==> config.mk <==
export PLATFORM = asap7
export DESIGN_NAME = param_rtc_alarm
export DESIGN_NICKNAME = d
export VERILOG_FILES = /design/src/rtl/param_rtc_alarm.sv
export SDC_FILE = /design/constraint.sdc
export NUM_CORES = 1
export LEC_CHECK = 0
export BUFFER_PORTS_ARGS = -buffer_cell BUFx2_ASAP7_75t_R
export CAP_MARGIN = 20
export CELL_PAD_IN_SITES_DETAIL_PLACEMENT = 0
export CELL_PAD_IN_SITES_GLOBAL_PLACEMENT = 1
export CORE_MARGIN = 2.5
export CORE_UTILIZATION = 42
export CORNER = TC
export DETAILED_ROUTE_END_ITERATION = 8
export GPL_ROUTABILITY_DRIVEN = 0
export PLACE_DENSITY = 0.86
export SKIP_LAST_GASP = 1
export SLEW_MARGIN = 25
export SYNTH_ARGS = -nofsm -noshare
export SYNTH_HDL_FRONTEND = slang
export SYNTH_SLANG_ARGS = --single-unit
==> constraint.sdc <==
# times in ps, capacitances in fF
create_clock -name clk -period 430 [get_ports clk]
set_input_delay 21.5 -clock clk [delete_from_list [all_inputs] [get_ports clk]]
set_output_delay 21.5 -clock clk [all_outputs]
set_load 2 [all_outputs]
==> src/rtl/param_rtc_alarm.sv <==
// -----------------------------------------------------------------------------
// param_rtc_alarm
// Real-time clock with hh:mm:ss time keeping, a one-second prescaler, time load,
// a sticky hh:mm alarm and a 12/24-hour display formatter.
//
// Parameters
//   CLK_DIV : clk cycles per one-second tick (1 .. 2^24)
//
// Ports
//   clk              : single clock, all state updates on the rising edge
//   rst              : synchronous active-high reset
//   en               : run enable for prescaler and time counters
//   ld, ld_sec/min/hr: time load strobe and values (out-of-range fields load 0)
//   al_wr, al_min/hr : alarm time write strobe and values (out-of-range -> 0)
//   al_en            : alarm match enable
//   al_clr           : alarm flag clear (a simultaneous set wins)
//   h12              : 1 selects 12-hour display format
//   sec, min, hr     : registered 24-hour time
//   tick             : one-cycle pulse on every second increment
//   alarm            : sticky alarm flag
//   disp_hr, pm      : formatted hour and afternoon indicator (combinational)
// -----------------------------------------------------------------------------
module param_rtc_alarm #(
    parameter int CLK_DIV = 1
) (
    input  logic       clk,
    input  logic       rst,
    input  logic       en,
    input  logic       ld,
    input  logic [5:0] ld_sec,
    input  logic [5:0] ld_min,
    input  logic [4:0] ld_hr,
    input  logic       al_wr,
    input  logic [5:0] al_min,
    input  logic [4:0] al_hr,
    input  logic       al_en,
    input  logic       al_clr,
    input  logic       h12,
    output logic [5:0] sec,
    output logic [5:0] min,
    output logic [4:0] hr,
    output logic       tick,
    output logic       alarm,
    output logic [4:0] disp_hr,
    output logic       pm
);

    // A divide-by-one still gets a 1-bit counter so the logic stays uniform.
    localparam int PW = (CLK_DIV > 1) ? $clog2(CLK_DIV) : 1;
    localparam logic [PW-1:0] PS_MAX = PW'(CLK_DIV - 1);

    // Replace an out-of-range seconds/minutes value with 0.
    function automatic logic [5:0] fix_60(input logic [5:0] v);
        return (v > 6'd59) ? 6'd0 : v;
    endfunction

    // Replace an out-of-range hour value with 0.
    function automatic logic [4:0] fix_24(input logic [4:0] v);
        return (v > 5'd23) ? 5'd0 : v;
    endfunction

    logic [PW-1:0] r_ps;
    logic [5:0]    r_sec;
    logic [5:0]    r_min;
    logic [4:0]    r_hr;
    logic          r_tick;
    logic          r_alarm;
    logic [5:0]    r_al_min;
    logic [4:0]    r_al_hr;

    logic          w_ps_max;
    logic          w_adv;
    logic          w_set;
    logic [5:0]    w_next_sec;
    logic [5:0]    w_next_min;
    logic [4:0]    w_next_hr;

    assign w_ps_max = (r_ps == PS_MAX);
    // A second advances only when running, at the end of the prescale period,
    // and not while a load is overriding the time.
    assign w_adv    = en & w_ps_max & ~ld;

    // Time value one second after the current one, with cascaded wraps.
    always_comb begin
        w_next_sec = r_sec;
        w_next_min = r_min;
        w_next_hr  = r_hr;
        if (r_sec == 6'd59) begin
            w_next_sec = 6'd0;
            if (r_min == 6'd59) begin
                w_next_min = 6'd0;
                if (r_hr == 5'd23) begin
                    w_next_hr = 5'd0;
                end else begin
                    w_next_hr = r_hr + 5'd1;
                end
            end else begin
                w_next_min = r_min + 6'd1;
            end
        end else begin
            w_next_sec = r_sec + 6'd1;
        end
    end

    // Alarm fires only on a tick landing exactly on hh:mm:00 (never on a load).
    assign w_set = w_adv & al_en & (w_next_hr == r_al_hr) &
                   (w_next_min == r_al_min) & (w_next_sec == 6'd0);

    // Prescaler, time counters, tick pulse, alarm registers and alarm flag.
    always_ff @(posedge clk) begin
        if (rst) begin
            r_ps     <= '0;
            r_sec    <= 6'd0;
            r_min    <= 6'd0;
            r_hr     <= 5'd0;
            r_tick   <= 1'b0;
            r_alarm  <= 1'b0;
            r_al_min <= 6'd0;
            r_al_hr  <= 5'd0;
        end else begin
            r_tick <= 1'b0;
            if (ld) begin
                r_ps  <= '0;
                r_sec <= fix_60(ld_sec);
                r_min <= fix_60(ld_min);
                r_hr  <= fix_24(ld_hr);
            end else if (en) begin
                if (w_ps_max) begin
                    r_ps   <= '0;
                    r_tick <= 1'b1;
                    r_sec  <= w_next_sec;
                    r_min  <= w_next_min;
                    r_hr   <= w_next_hr;
                end else begin
                    r_ps <= r_ps + {{(PW-1){1'b0}}, 1'b1};
                end
            end else begin
                r_ps <= r_ps;
            end

            if (al_wr) begin
                r_al_min <= fix_60(al_min);
                r_al_hr  <= fix_24(al_hr);
            end else begin
                r_al_min <= r_al_min;
                r_al_hr  <= r_al_hr;
            end

            // Set has priority over clear when both happen together.
            if (w_set) begin
                r_alarm <= 1'b1;
            end else if (al_clr) begin
                r_alarm <= 1'b0;
            end else begin
                r_alarm <= r_alarm;
            end
        end
    end

    // 12/24-hour display formatting of the current hour.
    always_comb begin
        pm      = (r_hr >= 5'd12);
        disp_hr = r_hr;
        if (!h12) begin
            disp_hr = r_hr;
        end else if (r_hr == 5'd0) begin
            disp_hr = 5'd12;
        end else if (r_hr <= 5'd12) begin
            disp_hr = r_hr;
        end else begin
            disp_hr = r_hr - 5'd12;
        end
    end

    assign sec   = r_sec;
    assign min   = r_min;
    assign hr    = r_hr;
    assign tick  = r_tick;
    assign alarm = r_alarm;

endmodule

==> report_table.html, run 1 <==
<table>
<tr><th>Metric</th><th>Value</th></tr>
<tr><th colspan="2">Clock tree</th></tr>
<tr><td>Clock tree root buffer cell</td><td>BUFx2</td></tr>
<tr><td>Post-CTS Resized</td><td>0</td></tr>
<tr><td>Clock-pin slew reported for the worst setup and hold paths after clock tree synthesis</td><td>about 29 ps</td></tr>
<tr><td>Later-pin clock latency in the skew report</td><td>51 ps</td></tr>
<tr><td>TritonCTS clock tree</td><td>done</td></tr>
<tr><td>CTS Buffer Depth</td><td>2</td></tr>
<tr><td>Deepest level of the CTS H-tree</td><td>2</td></tr>
<tr><td>Total CTS buffers</td><td>5</td></tr>
<tr><td>Clk sink count</td><td>30</td></tr>
<tr><th colspan="2">Placement</th></tr>
<tr><td>Cell count after placement</td><td>377</td></tr>
<tr><td>Detailed-placement wirelength estimate</td><td>624 um</td></tr>
<tr><td>DP Worst Slack</td><td>79.2 ps</td></tr>
<tr><td>IO buf count</td><td>60</td></tr>
<tr><td>Placed Area</td><td>around 37 um^2</td></tr>
<tr><th colspan="2">Finish</th></tr>
<tr><td>Total number of nets in the final design</td><td>366</td></tr>
<tr><td>Area added between synthesis and finish</td><td>19.4%</td></tr>
<tr><td>Share of layout cells above drive strength 1</td><td>45.3%</td></tr>
<tr><td>Number of standard cells in the layout, taps in and fillers out</td><td>393</td></tr>
<tr><td>Antenna diodes</td><td>0</td></tr>
<tr><td>Number of filler cells placed in the layout</td><td>about 430</td></tr>
<tr><td>Area of all placed cells without fillers</td><td>37.9 um^2</td></tr>
<tr><th colspan="2">Worst setup path</th></tr>
<tr><td>Crit path max-delay cell type</td><td>DFFHQNx1</td></tr>
<tr><td>Cell chain of the critical path</td><td>OR3x1 -&gt; OR5x1 -&gt; BUFx3 -&gt; OR4x1 -&gt; OA21x2 -&gt; XNOR2x2 -&gt; AND4x1 -&gt; AO21x2</td></tr>
<tr><td>Gate family responsible for the most delay along the worst path</td><td>simple AND/OR/NAND/NOR gates</td></tr>
<tr><td>Crit path capture type</td><td>register</td></tr>
<tr><td>Buffer and inverter count on the worst path</td><td>1</td></tr>
<tr><td>Required @ worst endpoint</td><td>471 ps</td></tr>
<tr><td>Largest stage delay on the critical path</td><td>72 ps</td></tr>
<tr><td>Data arrival time of the critical path</td><td>394 ps</td></tr>
<tr><td>Critical setup path kind</td><td>reg -&gt; reg</td></tr>
<tr><td>Worst-path fanout max</td><td>10</td></tr>
<tr><td>Type of origin of the critical path</td><td>register</td></tr>
<tr><th colspan="2">Worst hold path</th></tr>
<tr><td>Worst min-delay path class</td><td>in -&gt; reg</td></tr>
<tr><th colspan="2">Floorplanning</th></tr>
<tr><td>X dimension of the die</td><td>13.7 um</td></tr>
<tr><td>Core region area</td><td>72.3 um^2</td></tr>
<tr><td>Number of placed I/O pins</td><td>61</td></tr>
<tr><td>Die height</td><td>between 10 and 15 um</td></tr>
<tr><td>Number of standard-cell rows in the floorplan</td><td>31</td></tr>
<tr><td>Die outline area</td><td>between 150 and 200 um^2</td></tr>
<tr><td>Initial standard-cell utilization of the core</td><td>a little over two fifths</td></tr>
<tr><th colspan="2">STA</th></tr>
<tr><td>Time the final worst path needs with I/O delays and setup</td><td>353 ps</td></tr>
<tr><td>Actual transition at the worst max-transition pin</td><td>between 90 and 100 ps</td></tr>
<tr><td>Maximum operating frequency</td><td>2830 MHz</td></tr>
<tr><td>Final-layout setup total negative slack</td><td>0 ps</td></tr>
<tr><td>RSZ-0062 raised after global routing</td><td>false</td></tr>
<tr><td>Final period utilization</td><td>82.2%</td></tr>
<tr><td>Final count of hold timing violations</td><td>0</td></tr>
<tr><td>Worst-case clock skew</td><td>4.69 ps</td></tr>
<tr><td>Relative slew slack</td><td>71.7%</td></tr>
<tr><td>Final worst slack</td><td>76.6 ps</td></tr>
<tr><td>Max-slew violation total from the final report</td><td>0</td></tr>
<tr><td>Final setup violating endpoints</td><td>0</td></tr>
<tr><th colspan="2">Yosys</th></tr>
<tr><td>Mean cell area of the mapped netlist</td><td>0.118 um^2</td></tr>
<tr><td>Cell area after synthesis</td><td>roughly 32 um^2</td></tr>
<tr><td>Proportion of synthesized chip area in sequential cells</td><td>between 20% and 30%</td></tr>
<tr><td>Cell type contributing the most total cell area after synthesis</td><td>DFFHQNx1</td></tr>
<tr><td>Yosys top cell area share</td><td>between 20 and 30%</td></tr>
<tr><td>Dominant register cell in the synthesized netlist</td><td>DFFHQNx1</td></tr>
<tr><td>Mapped Cells</td><td>approximately 270</td></tr>
<tr><td>YS warnings</td><td>1</td></tr>
<tr><td>Count leader, synth</td><td>INVx1</td></tr>
<tr><td>Share of flip-flops with an asynchronous set or reset</td><td>0%</td></tr>
<tr><td>Most common library cells after synthesis</td><td>INVx1 (39), DFFHQNx1 (30), NOR2x1 (24), OR3x1 (19), OA21x2 (18)</td></tr>
<tr><td>Post-Synthesis Net Count</td><td>305</td></tr>
<tr><td>Flops &amp; latches, synth</td><td>30</td></tr>
<tr><td>Most area-consuming cells after synthesis</td><td>DFFHQNx1 (28%), NOR2x1 (6.6%), OA21x2 (5.8%), XNOR2x2 (5.6%), INVx1 (5.4%)</td></tr>
<tr><td>Count of unique library cells instantiated by Yosys</td><td>40</td></tr>
<tr><th colspan="2">Drt</th></tr>
<tr><td>DRC Markers</td><td>0</td></tr>
<tr><td>Via density</td><td>6.55</td></tr>
<tr><td>Drt pass-1 iters</td><td>4</td></tr>
<tr><td>Routed wire length per instance</td><td>just under 2 um</td></tr>
<tr><td>Total vias in the final route</td><td>about 2600</td></tr>
<tr><td>Total detailed-routing wirelength</td><td>758 um</td></tr>
<tr><td>Number of violations reported at the end of detailed-routing iteration 0</td><td>107</td></tr>
<tr><td>Number of nets with antenna violations after detailed routing</td><td>0</td></tr>
<tr><th colspan="2">Global route</th></tr>
<tr><td>Gr busiest metal</td><td>M2</td></tr>
<tr><td>GRT Util Overall</td><td>4.81%</td></tr>
<tr><td>First-pass GRT wire length</td><td>between 1000 and 1500 um</td></tr>
<tr><td>Number of global-route vias before repair</td><td>2375</td></tr>
<tr><td>M2 track demand over resource</td><td>10.8%</td></tr>
<tr><td>Global route total overflow</td><td>0</td></tr>
<tr><td>GR Layer Usage M3</td><td>8.10%</td></tr>
<tr><td>M4 demand-to-capacity share in global routing</td><td>2.45%</td></tr>
<tr><td>Maximum number of pins on one net before global-route repair</td><td>18</td></tr>
<tr><th colspan="2">Run status</th></tr>
<tr><td>Outcome</td><td>completed</td></tr>
<tr><th colspan="2">Power</th></tr>
<tr><td>Overall power after layout</td><td>0.000203 W</td></tr>
<tr><td>VDD IR-drop max</td><td>1.40 mV</td></tr>
<tr><td>Power density over the cells</td><td>around 5300 nW/um^2</td></tr>
<tr><td>Static Leakage</td><td>roughly 32 nW</td></tr>
<tr><th colspan="2">Flow run</th></tr>
<tr><td>Number of max-capacitance violations reported</td><td>0</td></tr>
</table>
## layer usage
metal  vias up  routed length, um
M7           -                  0
M6           0                  0
M5           0                 45
M4          44                 79
M3         166                312
M2        1325                320
M1        1039                  -
## sequential cells by signal, summed over array words and instances (netlist names)
signal / cells
min: 6
r_al_min: 6
sec: 6
hr: 5
r_al_hr: 5
alarm: 1
tick: 1
## kinds of logic after synthesis
kind of cell              synth area share [%]
and+or+nand+nor                           29.6
AOI/OAI and AO/OA                         22.9
buffers and inverters                     11.2
DFF                                       27.5
xor gates and xnor gates                  8.72
## cell type report
cell class / count / area, um^2 / area share (%)
Multi-Input combinational cell: 180 / 19.5 / 51.3
Sequential cell: 30 / 8.75 / 23.1
Timing Repair Buffer: 70 / 5.13 / 13.5
Inverter: 43 / 2.03 / 5.34
Tap cell: 62 / 1.81 / 4.77
Clock buffer: 8 / 0.758 / 2.00
## stage by stage
stage,hold WS (ps),util [%]
after floorplan,31.4,-
after global routing,0.123,52.5
after detailed placement,52.2,50.6
after global placement,52.0,50.6
final,4.09,52.5
after CTS,0.763,51.8
## power breakdown
| part | switching (W) | internal (W) | total (W) | leakage [nW] |
|---|---|---|---|---|
| registers | 0.00000692 | 0.0000870 | 0.0000940 | 6.72 |
| clock network | 0.0000288 | 0.0000279 | 0.0000567 | 0.853 |
| logic | 0.0000239 | 0.0000282 | 0.0000522 | 24.6 |
| total | 0.0000596 | 0.000143 | 0.000203 | 32.1 |
## final timing paths
check                                                 to  slack [ps]                startpoint  cells after the start
worst max-delay path                  alarm$_SDFFE_PP0P_          77       sec[4]$_SDFFE_PP0P_                      8
worst min-delay path            r_al_min[4]$_SDFFE_PP0P_           4                 al_min[4]                      4
worst max register to register        alarm$_SDFFE_PP0P_          77       sec[4]$_SDFFE_PP0P_                      8
worst min register to register  r_al_min[3]$_SDFFE_PP0P_          70  r_al_min[3]$_SDFFE_PP0P_                      2
## cell usage in the layout, fill, tap and decap left out, types with 2 or more instances in the layout
cell type,Yosys,layout
XNOR2x2,11,11
AO21x1,9,9
OR2x2,4,4
XOR2x2,3,3
OR3x1,19,19
INVx2,3,3
DFFHQNx1,30,30
OAI22x1,6,6
INVx1,39,39
NAND2x1,11,11
OR3x2,2,2
OA211x2,5,5
AOI21x1,2,2
AO32x1,4,4
OAI21x1,2,2
XNOR2x1,3,3
OA21x2,18,18
AND2x2,15,15
AO22x1,2,2
NOR2x1,24,24
BUFx2,9,74
OR4x1,4,4
OR5x1,2,2
AND3x1,8,8
AND4x1,8,8
AO221x1,5,5
BUFx3,2,2
OA222x2,4,4
## repair_timing
action / in CTS / in global routing
endpoints found under the hold margin: 1 / 7
setup buffers: 0 / 0
endpoints found under the setup margin: 0 / 0
hold buffers: 1 / 7
## tightest hold or removal path, stage by stage
cell and delay [ps]:
BUFx2 16, INVx1 9, OAI22x1 8, AND2x2 18
(Power assumes the default switching activity.)
==> run 2, diff against run 1 <==
Settings changed: ABC_AREA set to 1, CORE_UTILIZATION 42 to 43, PLACE_DENSITY 0.86 to 0.85.
Clock period 430 ps to 330 ps, I/O delays scaled along.
==> run 2 against run 1 <==
Compared with the run above: via count increased by 24%; critical path depth increased by 2; sequential share of layout area decreased by 4.5 points; combinational power increased by 67%; cell count increased by 26%; register-to-register slack got worse by 62 ps; count of clock-buffer cells in the layout unchanged; clock skew decreased by 0.19 ps; synthesized area increased by 24%; flip-flop and latch count unchanged; die area increased by 13%; sequential power increased by 30%.
==> report_table.html, run 2 <==
<table>
<tr><th>Metric</th><th>Value</th></tr>
<tr><th colspan="2">Run status</th></tr>
<tr><td>Outcome</td><td>completed</td></tr>
<tr><th colspan="2">Power</th></tr>
<tr><td>Power density over the cells</td><td>6030 nW/um^2 (+13%)</td></tr>
<tr><td>Switching power as a share of total power</td><td>32.8% (+3.4 points)</td></tr>
<tr><td>Switching pwr</td><td>0.0000932 W (+56%)</td></tr>
<tr><td>Relative contribution of sequential cells to total power</td><td>42.9% (-3.4 points)</td></tr>
<tr><td>Internal power</td><td>0.000191 W (+33%)</td></tr>
<tr><td>Portion of total power attributed to combinational logic</td><td>30.7% (+5.0 points)</td></tr>
<tr><td>Proportion of power drawn by the clock network</td><td>26.3% (-1.7 points)</td></tr>
<tr><td>VDD IR-drop max</td><td>2.00 mV (+43%)</td></tr>
<tr><td>Static Leakage</td><td>39.4 nW (+22%)</td></tr>
<tr><th colspan="2">Clock tree</th></tr>
<tr><td>Later-pin clock latency in the skew report</td><td>51 ps (about the same)</td></tr>
<tr><td>Clock-pin slew reported for the worst setup and hold paths after clock tree synthesis</td><td>31 ps (+2 ps)</td></tr>
<tr><td>Clk sink count</td><td>30 (unchanged)</td></tr>
<tr><td>Deepest level of the CTS H-tree</td><td>2 (unchanged)</td></tr>
<tr><td>CTS Buffer Depth</td><td>2 (unchanged)</td></tr>
<tr><td>Total CTS buffers</td><td>5 (unchanged)</td></tr>
<tr><td>Clock tree root buffer cell</td><td>BUFx2</td></tr>
<tr><td>TritonCTS clock tree</td><td>done</td></tr>
<tr><th colspan="2">Worst setup path</th></tr>
<tr><td>End of the worst register-to-register path</td><td>alarm$_SDFFE_PP0P_</td></tr>
<tr><td>Gate family responsible for the most delay along the worst path</td><td>simple AND/OR/NAND/NOR gates</td></tr>
<tr><td>R2R depth</td><td>10 (+2)</td></tr>
<tr><td>Cell chain of the critical path</td><td>NOR2x2 -&gt; NAND3x2 -&gt; BUFx3 -&gt; NOR2x1 -&gt; NOR2x1 -&gt; OAI21x1 -&gt; NAND3x1 -&gt; NOR2x1 -&gt; NAND3x1 -&gt; AOI21x1</td></tr>
<tr><td>Cell occurring most often along the worst timing path</td><td>NOR2x1</td></tr>
<tr><td>Crit path capture type</td><td>register</td></tr>
<tr><td>Buffer and inverter count on the worst path</td><td>1 (unchanged)</td></tr>
<tr><td>Worst-path fanout max</td><td>9 (-1)</td></tr>
<tr><td>Type of origin of the critical path</td><td>register</td></tr>
<tr><td>Critical setup path kind</td><td>reg -&gt; reg</td></tr>
<tr><td>Crit path max-delay cell type</td><td>DFFHQNx1</td></tr>
<tr><td>Required @ worst endpoint</td><td>376 ps (-95 ps)</td></tr>
<tr><td>Largest stage delay on the critical path</td><td>72 ps (about the same)</td></tr>
<tr><td>Data arrival time of the critical path</td><td>361 ps (-33 ps)</td></tr>
<tr><td>Internal reg-to-reg setup slack</td><td>14 ps (-62 ps)</td></tr>
<tr><td>Reg2Reg Launch Point</td><td>sec[1]$_SDFFE_PP0P_</td></tr>
<tr><th colspan="2">Finish</th></tr>
<tr><td>Antenna diodes</td><td>0 (unchanged)</td></tr>
<tr><td>Number of standard cells in the layout, taps in and fillers out</td><td>494 (+26%)</td></tr>
<tr><td>Share of layout cells above drive strength 1</td><td>36.6% (-8.7 points)</td></tr>
<tr><td>Area added between synthesis and finish</td><td>20.1%</td></tr>
<tr><td>Number of filler cells placed in the layout</td><td>496 (+16%)</td></tr>
<tr><td>Leading cell types in the layout, fill and taps excluded</td><td>BUFx2 (75), INVx1 (62), NAND2x1 (31)</td></tr>
<tr><td>Total number of nets in the final design</td><td>461 (+26%)</td></tr>
<tr><td>Most common cell after layout, fill and taps aside</td><td>BUFx2</td></tr>
<tr><th colspan="2">Placement</th></tr>
<tr><td>Detailed-placement wirelength estimate</td><td>787 um (+26%)</td></tr>
<tr><td>Cell count after placement</td><td>470 (+25%)</td></tr>
<tr><td>IO buf count</td><td>60 (unchanged)</td></tr>
<tr><th colspan="2">Drt</th></tr>
<tr><td>Drt pass-1 iters</td><td>3 (-1)</td></tr>
<tr><td>Total vias in the final route</td><td>3202 (+24%)</td></tr>
<tr><td>Number of nets with antenna violations after detailed routing</td><td>0 (unchanged)</td></tr>
<tr><td>Total detailed-routing wirelength</td><td>940 um (+24%)</td></tr>
<tr><td>Via density</td><td>6.48 (-1.0%)</td></tr>
<tr><td>DRC Markers</td><td>0 (unchanged)</td></tr>
<tr><td>Routed wire length per instance</td><td>1.90 um (-1.3%)</td></tr>
<tr><td>Number of violations reported at the end of detailed-routing iteration 0</td><td>53 (-50%)</td></tr>
<tr><th colspan="2">STA</th></tr>
<tr><td>Time the final worst path needs with I/O delays and setup</td><td>316 ps (-37.6 ps)</td></tr>
<tr><td>Final count of hold timing violations</td><td>0 (unchanged)</td></tr>
<tr><td>Final period utilization</td><td>95.7% (+14 points)</td></tr>
<tr><td>Final-layout setup total negative slack</td><td>0 ps (unchanged)</td></tr>
<tr><td>Final setup violating endpoints</td><td>0 (unchanged)</td></tr>
<tr><td>Max-slew violation total from the final report</td><td>0 (unchanged)</td></tr>
<tr><td>Worst-case clock skew</td><td>4.51 ps (-0.188 ps)</td></tr>
<tr><td>Maximum operating frequency</td><td>3170 MHz (+12%)</td></tr>
<tr><td>Relative slew slack</td><td>64.1% (-7.6 points)</td></tr>
<tr><td>RSZ-0062 raised after global routing</td><td>false</td></tr>
<tr><td>Actual transition at the worst max-transition pin</td><td>115 ps (+24.3 ps)</td></tr>
<tr><td>Post-route worst hold slack</td><td>5.41 ps (+1.32 ps)</td></tr>
<tr><th colspan="2">Yosys</th></tr>
<tr><td>Dominant register cell in the synthesized netlist</td><td>DFFHQNx1</td></tr>
<tr><td>Cell type contributing the most total cell area after synthesis</td><td>DFFHQNx1</td></tr>
<tr><td>Mean cell area of the mapped netlist</td><td>0.113 um^2 (-4.4%)</td></tr>
<tr><td>Flops &amp; latches, synth</td><td>30 (unchanged)</td></tr>
<tr><td>Post-Synthesis Net Count</td><td>384 (+26%)</td></tr>
<tr><td>Count of unique library cells instantiated by Yosys</td><td>30 (-25%)</td></tr>
<tr><td>Most common library cells after synthesis</td><td>INVx1 (62), NAND2x1 (31), DFFHQNx1 (30), AOI21x1 (27), OAI21x1 (23)</td></tr>
<tr><td>Yosys top cell area share</td><td>22.3% (-5.3 points)</td></tr>
<tr><td>Mapped Cells</td><td>348 (+29%)</td></tr>
<tr><td>Proportion of synthesized chip area in sequential cells</td><td>22.3% (-5.3 points)</td></tr>
<tr><td>YS warnings</td><td>1 (unchanged)</td></tr>
<tr><td>Share of flip-flops with an asynchronous set or reset</td><td>0% (unchanged)</td></tr>
<tr><td>Most area-consuming cells after synthesis</td><td>DFFHQNx1 (22%), AOI21x1 (8.0%), INVx1 (6.9%), NAND2x1 (6.9%), OAI21x1 (6.8%)</td></tr>
<tr><td>Count leader, synth</td><td>INVx1</td></tr>
<tr><td>Cell area after synthesis</td><td>39.3 um^2 (+24%)</td></tr>
<tr><th colspan="2">Floorplanning</th></tr>
<tr><td>Number of placed I/O pins</td><td>61 (unchanged)</td></tr>
<tr><td>Die height</td><td>14.6 um (+6.3%)</td></tr>
<tr><td>Initial standard-cell utilization of the core</td><td>45.0% (+1.1 points)</td></tr>
<tr><td>Core region area</td><td>87.2 um^2 (+21%)</td></tr>
<tr><td>X dimension of the die</td><td>14.6 um (+6.3%)</td></tr>
<tr><td>Number of standard-cell rows in the floorplan</td><td>34 (+9.7%)</td></tr>
<tr><td>Die outline area</td><td>212 um^2 (+13%)</td></tr>
<tr><th colspan="2">Worst hold path</th></tr>
<tr><td>Source of the worst hold timing path</td><td>al_clr</td></tr>
<tr><td>Worst min-delay path class</td><td>in -&gt; reg</td></tr>
<tr><td>Hold depth</td><td>4 (unchanged)</td></tr>
<tr><td>Endpoint of the worst hold path</td><td>alarm$_SDFFE_PP0P_</td></tr>
<tr><th colspan="2">Global route</th></tr>
<tr><td>Global route total overflow</td><td>0 (unchanged)</td></tr>
<tr><td>GRT Util Overall</td><td>5.26% (+0.45 points)</td></tr>
<tr><td>Maximum number of pins on one net before global-route repair</td><td>19 (+1)</td></tr>
<tr><td>Number of global-route vias before repair</td><td>2994 (+26%)</td></tr>
<tr><td>First-pass GRT wire length</td><td>1450 um (+22%)</td></tr>
<tr><th colspan="2">Flow run</th></tr>
<tr><td>Number of max-capacitance violations reported</td><td>0 (unchanged)</td></tr>
</table>
run 2: changes by cell type after synthesis, sizes merged, moves of 10 or more:
cell and change:
INV +23, NAND2 +24, AOI21 +25, NAND3 +12
AO21 +10, XNOR2 -12, NOR3 +11, OAI21 +21
run 2: per-stage QoR:
stage / power (W) / setup WS, ps / cell area (um^2) / util [%]
finish: 0.000284 / 14.3 / 47.2 / 54.1
global route: 0.000294 / 1.63 / 47.2 / 54.1
CTS: 0.000284 / 2.28 / 46.5 / 53.2
detailed placement: 0.000211 / 5.13 / 45.1 / 51.7
global placement: 0.000211 / 11.3 / 45.1 / 51.7
floorplan: 0.000191 / 23.5 / 39.3 / -
run 2: area by class of cell:
class | instances | area, um^2 | share of cell area [%]
multi-input cells | 234 | 26.0 | 55.1
flip-flops and latches | 30 | 8.76 | 18.6
repair buffers | 88 | 6.72 | 14.2
inverters | 66 | 2.97 | 6.30
well taps | 68 | 1.98 | 4.20
clock buffers | 8 | 0.758 | 1.61
run 2: power by group through the flow:
stage / clock (W) / sequential [W] / combinational, W
floorplan: 0 / 0.000124 / 0.0000668
global placement: 0 / 0.000127 / 0.0000841
detailed placement: 0 / 0.000127 / 0.0000845
CTS: 0.0000754 / 0.000122 / 0.0000864
global route: 0.0000791 / 0.000123 / 0.0000922
finish: 0.0000749 / 0.000122 / 0.0000874
run 2: worst reg2reg max path, delay by kind of cell, from the launching register on:
| family | cells | stage delay [ps] |
|---|---|---|
| buffers and inverters | 1 | 44 |
| AO/OA/AOI/OAI | 2 | 23 |
| AND/OR/NAND/NOR | 7 | 171 |
| flip-flops | 1 | 72 |
run 2: repair_timing:
item	CTS	global route
hold buffers	8	1
gates resized for setup	0	2
setup endpoints to repair	0	1
setup buffers	0	7
hold endpoints to repair	5	1
run 2: worst max path at each step:
stage                                    from                  to  cells past startpoint
after floorplan           sec[0]$_SDFFE_PP0P_  alarm$_SDFFE_PP0P_                     11
after global placement    sec[0]$_SDFFE_PP0P_  alarm$_SDFFE_PP0P_                     11
after global routing      min[5]$_SDFFE_PP0P_  alarm$_SDFFE_PP0P_                     11
final                     sec[1]$_SDFFE_PP0P_  alarm$_SDFFE_PP0P_                     10
after detailed placement  sec[0]$_SDFFE_PP0P_  alarm$_SDFFE_PP0P_                     11
after CTS                 sec[0]$_SDFFE_PP0P_  alarm$_SDFFE_PP0P_                     11
run 2: routing by layer:
| metal | global-route usage [%] | wire length, um | vias to the layer above | share of wire (%) |
|---|---|---|---|---|
| M7 | 0 | 0 | - | 0 |
| M6 | 0 | 0 | 0 | 0 |
| M5 | 2.20 | 61 | 0 | 6.5 |
| M4 | 2.29 | 86 | 46 | 9.1 |
| M3 | 10.2 | 442 | 142 | 47 |
| M2 | 10.8 | 350 | 1707 | 37 |
| M1 | - | - | 1307 | - |
run 2: cell families after synthesis:
logic type | Yosys count | share of synthesized area (%)
AOI/OAI and AO/OA | 113 | 31.6
xor gates and xnor gates | 5 | 2.04
buffers and inverters | 84 | 11.6
DFF | 30 | 22.3
and+or+nand+nor | 116 | 32.5
==> run 3, diff against run 2 <==
Settings changed: CORE_MARGIN 2.5 to 1.2, REMOVE_ABC_BUFFERS set to 1.
==> run 3 against run 2 <==
Compared with the run above: final area is 0.65% lower; via count down 0.53%; highest routed layer unchanged; power shrank 6.4%; first-iteration DRC count increased by 120%; largest cell class unchanged; clock power shrank 24%; flip-flop and latch count is the same; combinational power down 0.5%; count of clock-buffer cells in the layout shrank 1.
==> report_table.html, run 3 (synthesized netlist as in run 2, its figures left out) <==
<table>
<tr><th>Metric</th><th>Value</th></tr>
<tr><th colspan="2">Run status</th></tr>
<tr><td>Outcome</td><td>completed</td></tr>
<tr><th colspan="2">Worst setup path</th></tr>
<tr><td>Gate family responsible for the most delay along the worst path</td><td>simple AND/OR/NAND/NOR gates</td></tr>
<tr><td>Crit path max-delay cell type</td><td>DFFHQNx1</td></tr>
<tr><td>Worst-path fanout max</td><td>10 (+1)</td></tr>
<tr><td>Largest stage delay on the critical path</td><td>66 ps (-7 ps)</td></tr>
<tr><td>Critical setup path kind</td><td>reg -&gt; reg</td></tr>
<tr><td>Required @ worst endpoint</td><td>366 ps (-10 ps)</td></tr>
<tr><td>Reg2Reg Launch Point</td><td>sec[2]$_SDFFE_PP0P_</td></tr>
<tr><td>Cell chain of the critical path</td><td>INVx3 -&gt; NOR2x2 -&gt; INVx2 -&gt; NOR2x2 -&gt; BUFx3 -&gt; NAND3x1 -&gt; OAI21x1 -&gt; NAND3x1 -&gt; NAND2x1 -&gt; NOR2x1 -&gt; NAND3x1 -&gt; AOI21x1</td></tr>
<tr><td>Internal reg-to-reg setup slack</td><td>14 ps (about the same)</td></tr>
<tr><td>Data arrival time of the critical path</td><td>352 ps (-10 ps)</td></tr>
<tr><td>Crit path capture type</td><td>register</td></tr>
<tr><td>R2R depth</td><td>12 (+2)</td></tr>
<tr><td>Buffer and inverter count on the worst path</td><td>3 (+2)</td></tr>
<tr><td>Cell occurring most often along the worst timing path</td><td>NAND3x1</td></tr>
<tr><td>Type of origin of the critical path</td><td>register</td></tr>
<tr><td>End of the worst register-to-register path</td><td>alarm$_SDFFE_PP0P_</td></tr>
<tr><th colspan="2">Placement</th></tr>
<tr><td>IO buf count</td><td>60 (unchanged)</td></tr>
<tr><td>Detailed-placement wirelength estimate</td><td>707 um (-10%)</td></tr>
<tr><td>Placed Area</td><td>45.2 um^2 (+0.19%)</td></tr>
<tr><th colspan="2">STA</th></tr>
<tr><td>Final-layout setup total negative slack</td><td>0 ps (unchanged)</td></tr>
<tr><td>Max-slew violation total from the final report</td><td>0 (unchanged)</td></tr>
<tr><td>Relative slew slack</td><td>63.0% (-1.0 points)</td></tr>
<tr><td>RSZ-0062 raised after global routing</td><td>false</td></tr>
<tr><td>Maximum operating frequency</td><td>3170 MHz (unchanged)</td></tr>
<tr><td>Time the final worst path needs with I/O delays and setup</td><td>316 ps (-0.000800 ps)</td></tr>
<tr><td>Final period utilization</td><td>95.7% (about the same)</td></tr>
<tr><td>Actual transition at the worst max-transition pin</td><td>118 ps (+3.34 ps)</td></tr>
<tr><td>Post-route worst hold slack</td><td>5.33 ps (-0.0791 ps)</td></tr>
<tr><td>Worst-case clock skew</td><td>3.42 ps (-1.09 ps)</td></tr>
<tr><td>Final count of hold timing violations</td><td>0 (unchanged)</td></tr>
<tr><td>Final setup violating endpoints</td><td>0 (unchanged)</td></tr>
<tr><th colspan="2">Finish</th></tr>
<tr><td>Share of the core filled with cells</td><td>53.7% (-0.35 points)</td></tr>
<tr><td>Antenna diodes</td><td>0 (unchanged)</td></tr>
<tr><td>Total number of nets in the final design</td><td>461 (unchanged)</td></tr>
<tr><td>Share of layout cells above drive strength 1</td><td>36.2% (-0.38 points)</td></tr>
<tr><td>Leading cell types in the layout, fill and taps excluded</td><td>BUFx2 (77), INVx1 (62), NAND2x1 (31)</td></tr>
<tr><td>Most common cell after layout, fill and taps aside</td><td>BUFx2</td></tr>
<tr><td>Area added between synthesis and finish</td><td>19.3%</td></tr>
<tr><td>Area of all placed cells without fillers</td><td>46.9 um^2 (-0.65%)</td></tr>
<tr><th colspan="2">Floorplanning</th></tr>
<tr><td>Core region area</td><td>87.2 um^2 (unchanged)</td></tr>
<tr><td>Number of placed I/O pins</td><td>61 (unchanged)</td></tr>
<tr><td>Die outline area</td><td>143 um^2 (-33%)</td></tr>
<tr><td>Number of standard-cell rows in the floorplan</td><td>34 (unchanged)</td></tr>
<tr><td>Die height</td><td>12.0 um (-18%)</td></tr>
<tr><td>Initial standard-cell utilization of the core</td><td>45.0% (unchanged)</td></tr>
<tr><td>X dimension of the die</td><td>12.0 um (-18%)</td></tr>
<tr><th colspan="2">Clock tree</th></tr>
<tr><td>Deepest level of the CTS H-tree</td><td>2 (unchanged)</td></tr>
<tr><td>Clk sink count</td><td>30 (unchanged)</td></tr>
<tr><td>Total CTS buffers</td><td>5 (unchanged)</td></tr>
<tr><td>TritonCTS clock tree</td><td>done</td></tr>
<tr><td>Clock-pin slew reported for the worst setup and hold paths after clock tree synthesis</td><td>28 ps (-3 ps)</td></tr>
<tr><td>Later-pin clock latency in the skew report</td><td>50 ps (about the same)</td></tr>
<tr><td>CTS Buffer Depth</td><td>2 (unchanged)</td></tr>
<tr><td>Post-CTS Resized</td><td>0 (unchanged)</td></tr>
<tr><td>Clock tree root buffer cell</td><td>BUFx2</td></tr>
<tr><th colspan="2">Global route</th></tr>
<tr><td>GRT Util Overall</td><td>7.62% (+2.4 points)</td></tr>
<tr><td>Number of global-route vias before repair</td><td>3037 (+1.4%)</td></tr>
<tr><td>Maximum number of pins on one net before global-route repair</td><td>19 (unchanged)</td></tr>
<tr><td>Global route total overflow</td><td>0 (unchanged)</td></tr>
<tr><td>First-pass GRT wire length</td><td>1400 um (-3.8%)</td></tr>
<tr><th colspan="2">Worst hold path</th></tr>
<tr><td>Source of the worst hold timing path</td><td>al_clr</td></tr>
<tr><td>Endpoint of the worst hold path</td><td>alarm$_SDFFE_PP0P_</td></tr>
<tr><td>Hold depth</td><td>4 (unchanged)</td></tr>
<tr><td>Worst min-delay path class</td><td>in -&gt; reg</td></tr>
<tr><th colspan="2">Drt</th></tr>
<tr><td>Total vias in the final route</td><td>3185 (-0.53%)</td></tr>
<tr><td>Routed wire length per instance</td><td>1.74 um (-8.3%)</td></tr>
<tr><td>DRC Markers</td><td>0 (unchanged)</td></tr>
<tr><td>Number of nets with antenna violations after detailed routing</td><td>0 (unchanged)</td></tr>
<tr><td>Drt pass-1 iters</td><td>2 (-1)</td></tr>
<tr><td>Number of violations reported at the end of detailed-routing iteration 0</td><td>116 (+120%)</td></tr>
<tr><td>Total detailed-routing wirelength</td><td>860 um (-8.5%)</td></tr>
<tr><td>Via density</td><td>6.46 (-0.33%)</td></tr>
<tr><th colspan="2">Power</th></tr>
<tr><td>Overall power after layout</td><td>0.000266 W (-6.4%)</td></tr>
<tr><td>Power density over the cells</td><td>5680 nW/um^2 (-5.8%)</td></tr>
<tr><td>VDD IR-drop max</td><td>1.60 mV (-20%)</td></tr>
<tr><td>Static Leakage</td><td>38.8 nW (-1.4%)</td></tr>
<tr><th colspan="2">Flow run</th></tr>
<tr><td>Number of max-capacitance violations reported</td><td>0 (unchanged)</td></tr>
</table>
==> run 3: cell count changes in the layout (fill, tap and decap cells not counted) <==
| cell | before | now |
|---|---|---|
| DFFHQNx2 | 1 | 0 |
| BUFx10 | 1 | 0 |
| DFFHQNx1 | 29 | 30 |
| BUFx4f | 2 | 0 |
| BUFx2 | 75 | 77 |
==> run 3: worst min-delay path, cell delays in order <==
cell and delay (ps):
BUFx2 13, BUFx2 15, OR2x2 18, AOI21x1 9
==> run 3: worst max path at each step <==
stage	startpoint	end	depth (start not counted)
final	sec[2]$_SDFFE_PP0P_	alarm$_SDFFE_PP0P_	12
after global routing	sec[2]$_SDFFE_PP0P_	alarm$_SDFFE_PP0P_	12
after CTS	sec[2]$_SDFFE_PP0P_	alarm$_SDFFE_PP0P_	12
after detailed placement	sec[2]$_SDFFE_PP0P_	alarm$_SDFFE_PP0P_	12
after global placement	sec[2]$_SDFFE_PP0P_	alarm$_SDFFE_PP0P_	12
after floorplan	sec[3]$_SDFFE_PP0P_	alarm$_SDFFE_PP0P_	10
==> run 3: cell type report <==
class                           count  area, um^2
Multi-Input combinational cell    234        26.0
Tap cell                           68        1.98
Timing Repair Buffer               88        6.68
Clock buffer                        7       0.510
Fill cell                         502        40.4
Inverter                           66        2.97
Sequential cell                    30        8.75
==> run 3: power by group <==
part           switching (W)  leakage, nW  internal [W]
Sequential        0.00000815         6.76      0.000114
Clock              0.0000355        0.477     0.0000214
Combinational      0.0000464         31.6     0.0000406
Total              0.0000901         38.8      0.000176
==> run 3: repair_timing <==
action / 4_1_cts / 5_1_grt
hold buffers: 9 / 1
endpoints found under the hold margin: 7 / 1
setup buffers: 0 / 5
setup endpoints to repair: 0 / 1
==> run 3: metal layers <==
metal	up-vias	GRT usage (%)	routed length [um]
M1	1306	-	-
M2	1686	17.3	331
M3	156	15.1	411
M4	37	2.38	75
M5	0	2.22	42
M6	0	0	0
M7	-	0	0
==> run 3: stage by stage <==
step / cells / worst slack [ps]
6_report: 493 / 14.3
5_1_grt: 493 / 2.55
4_1_cts: 487 / 12.2
3_5_place_dp: 471 / 14.9
3_3_place_gp: 471 / 18.8
2_1_floorplan: 330 / 2.34
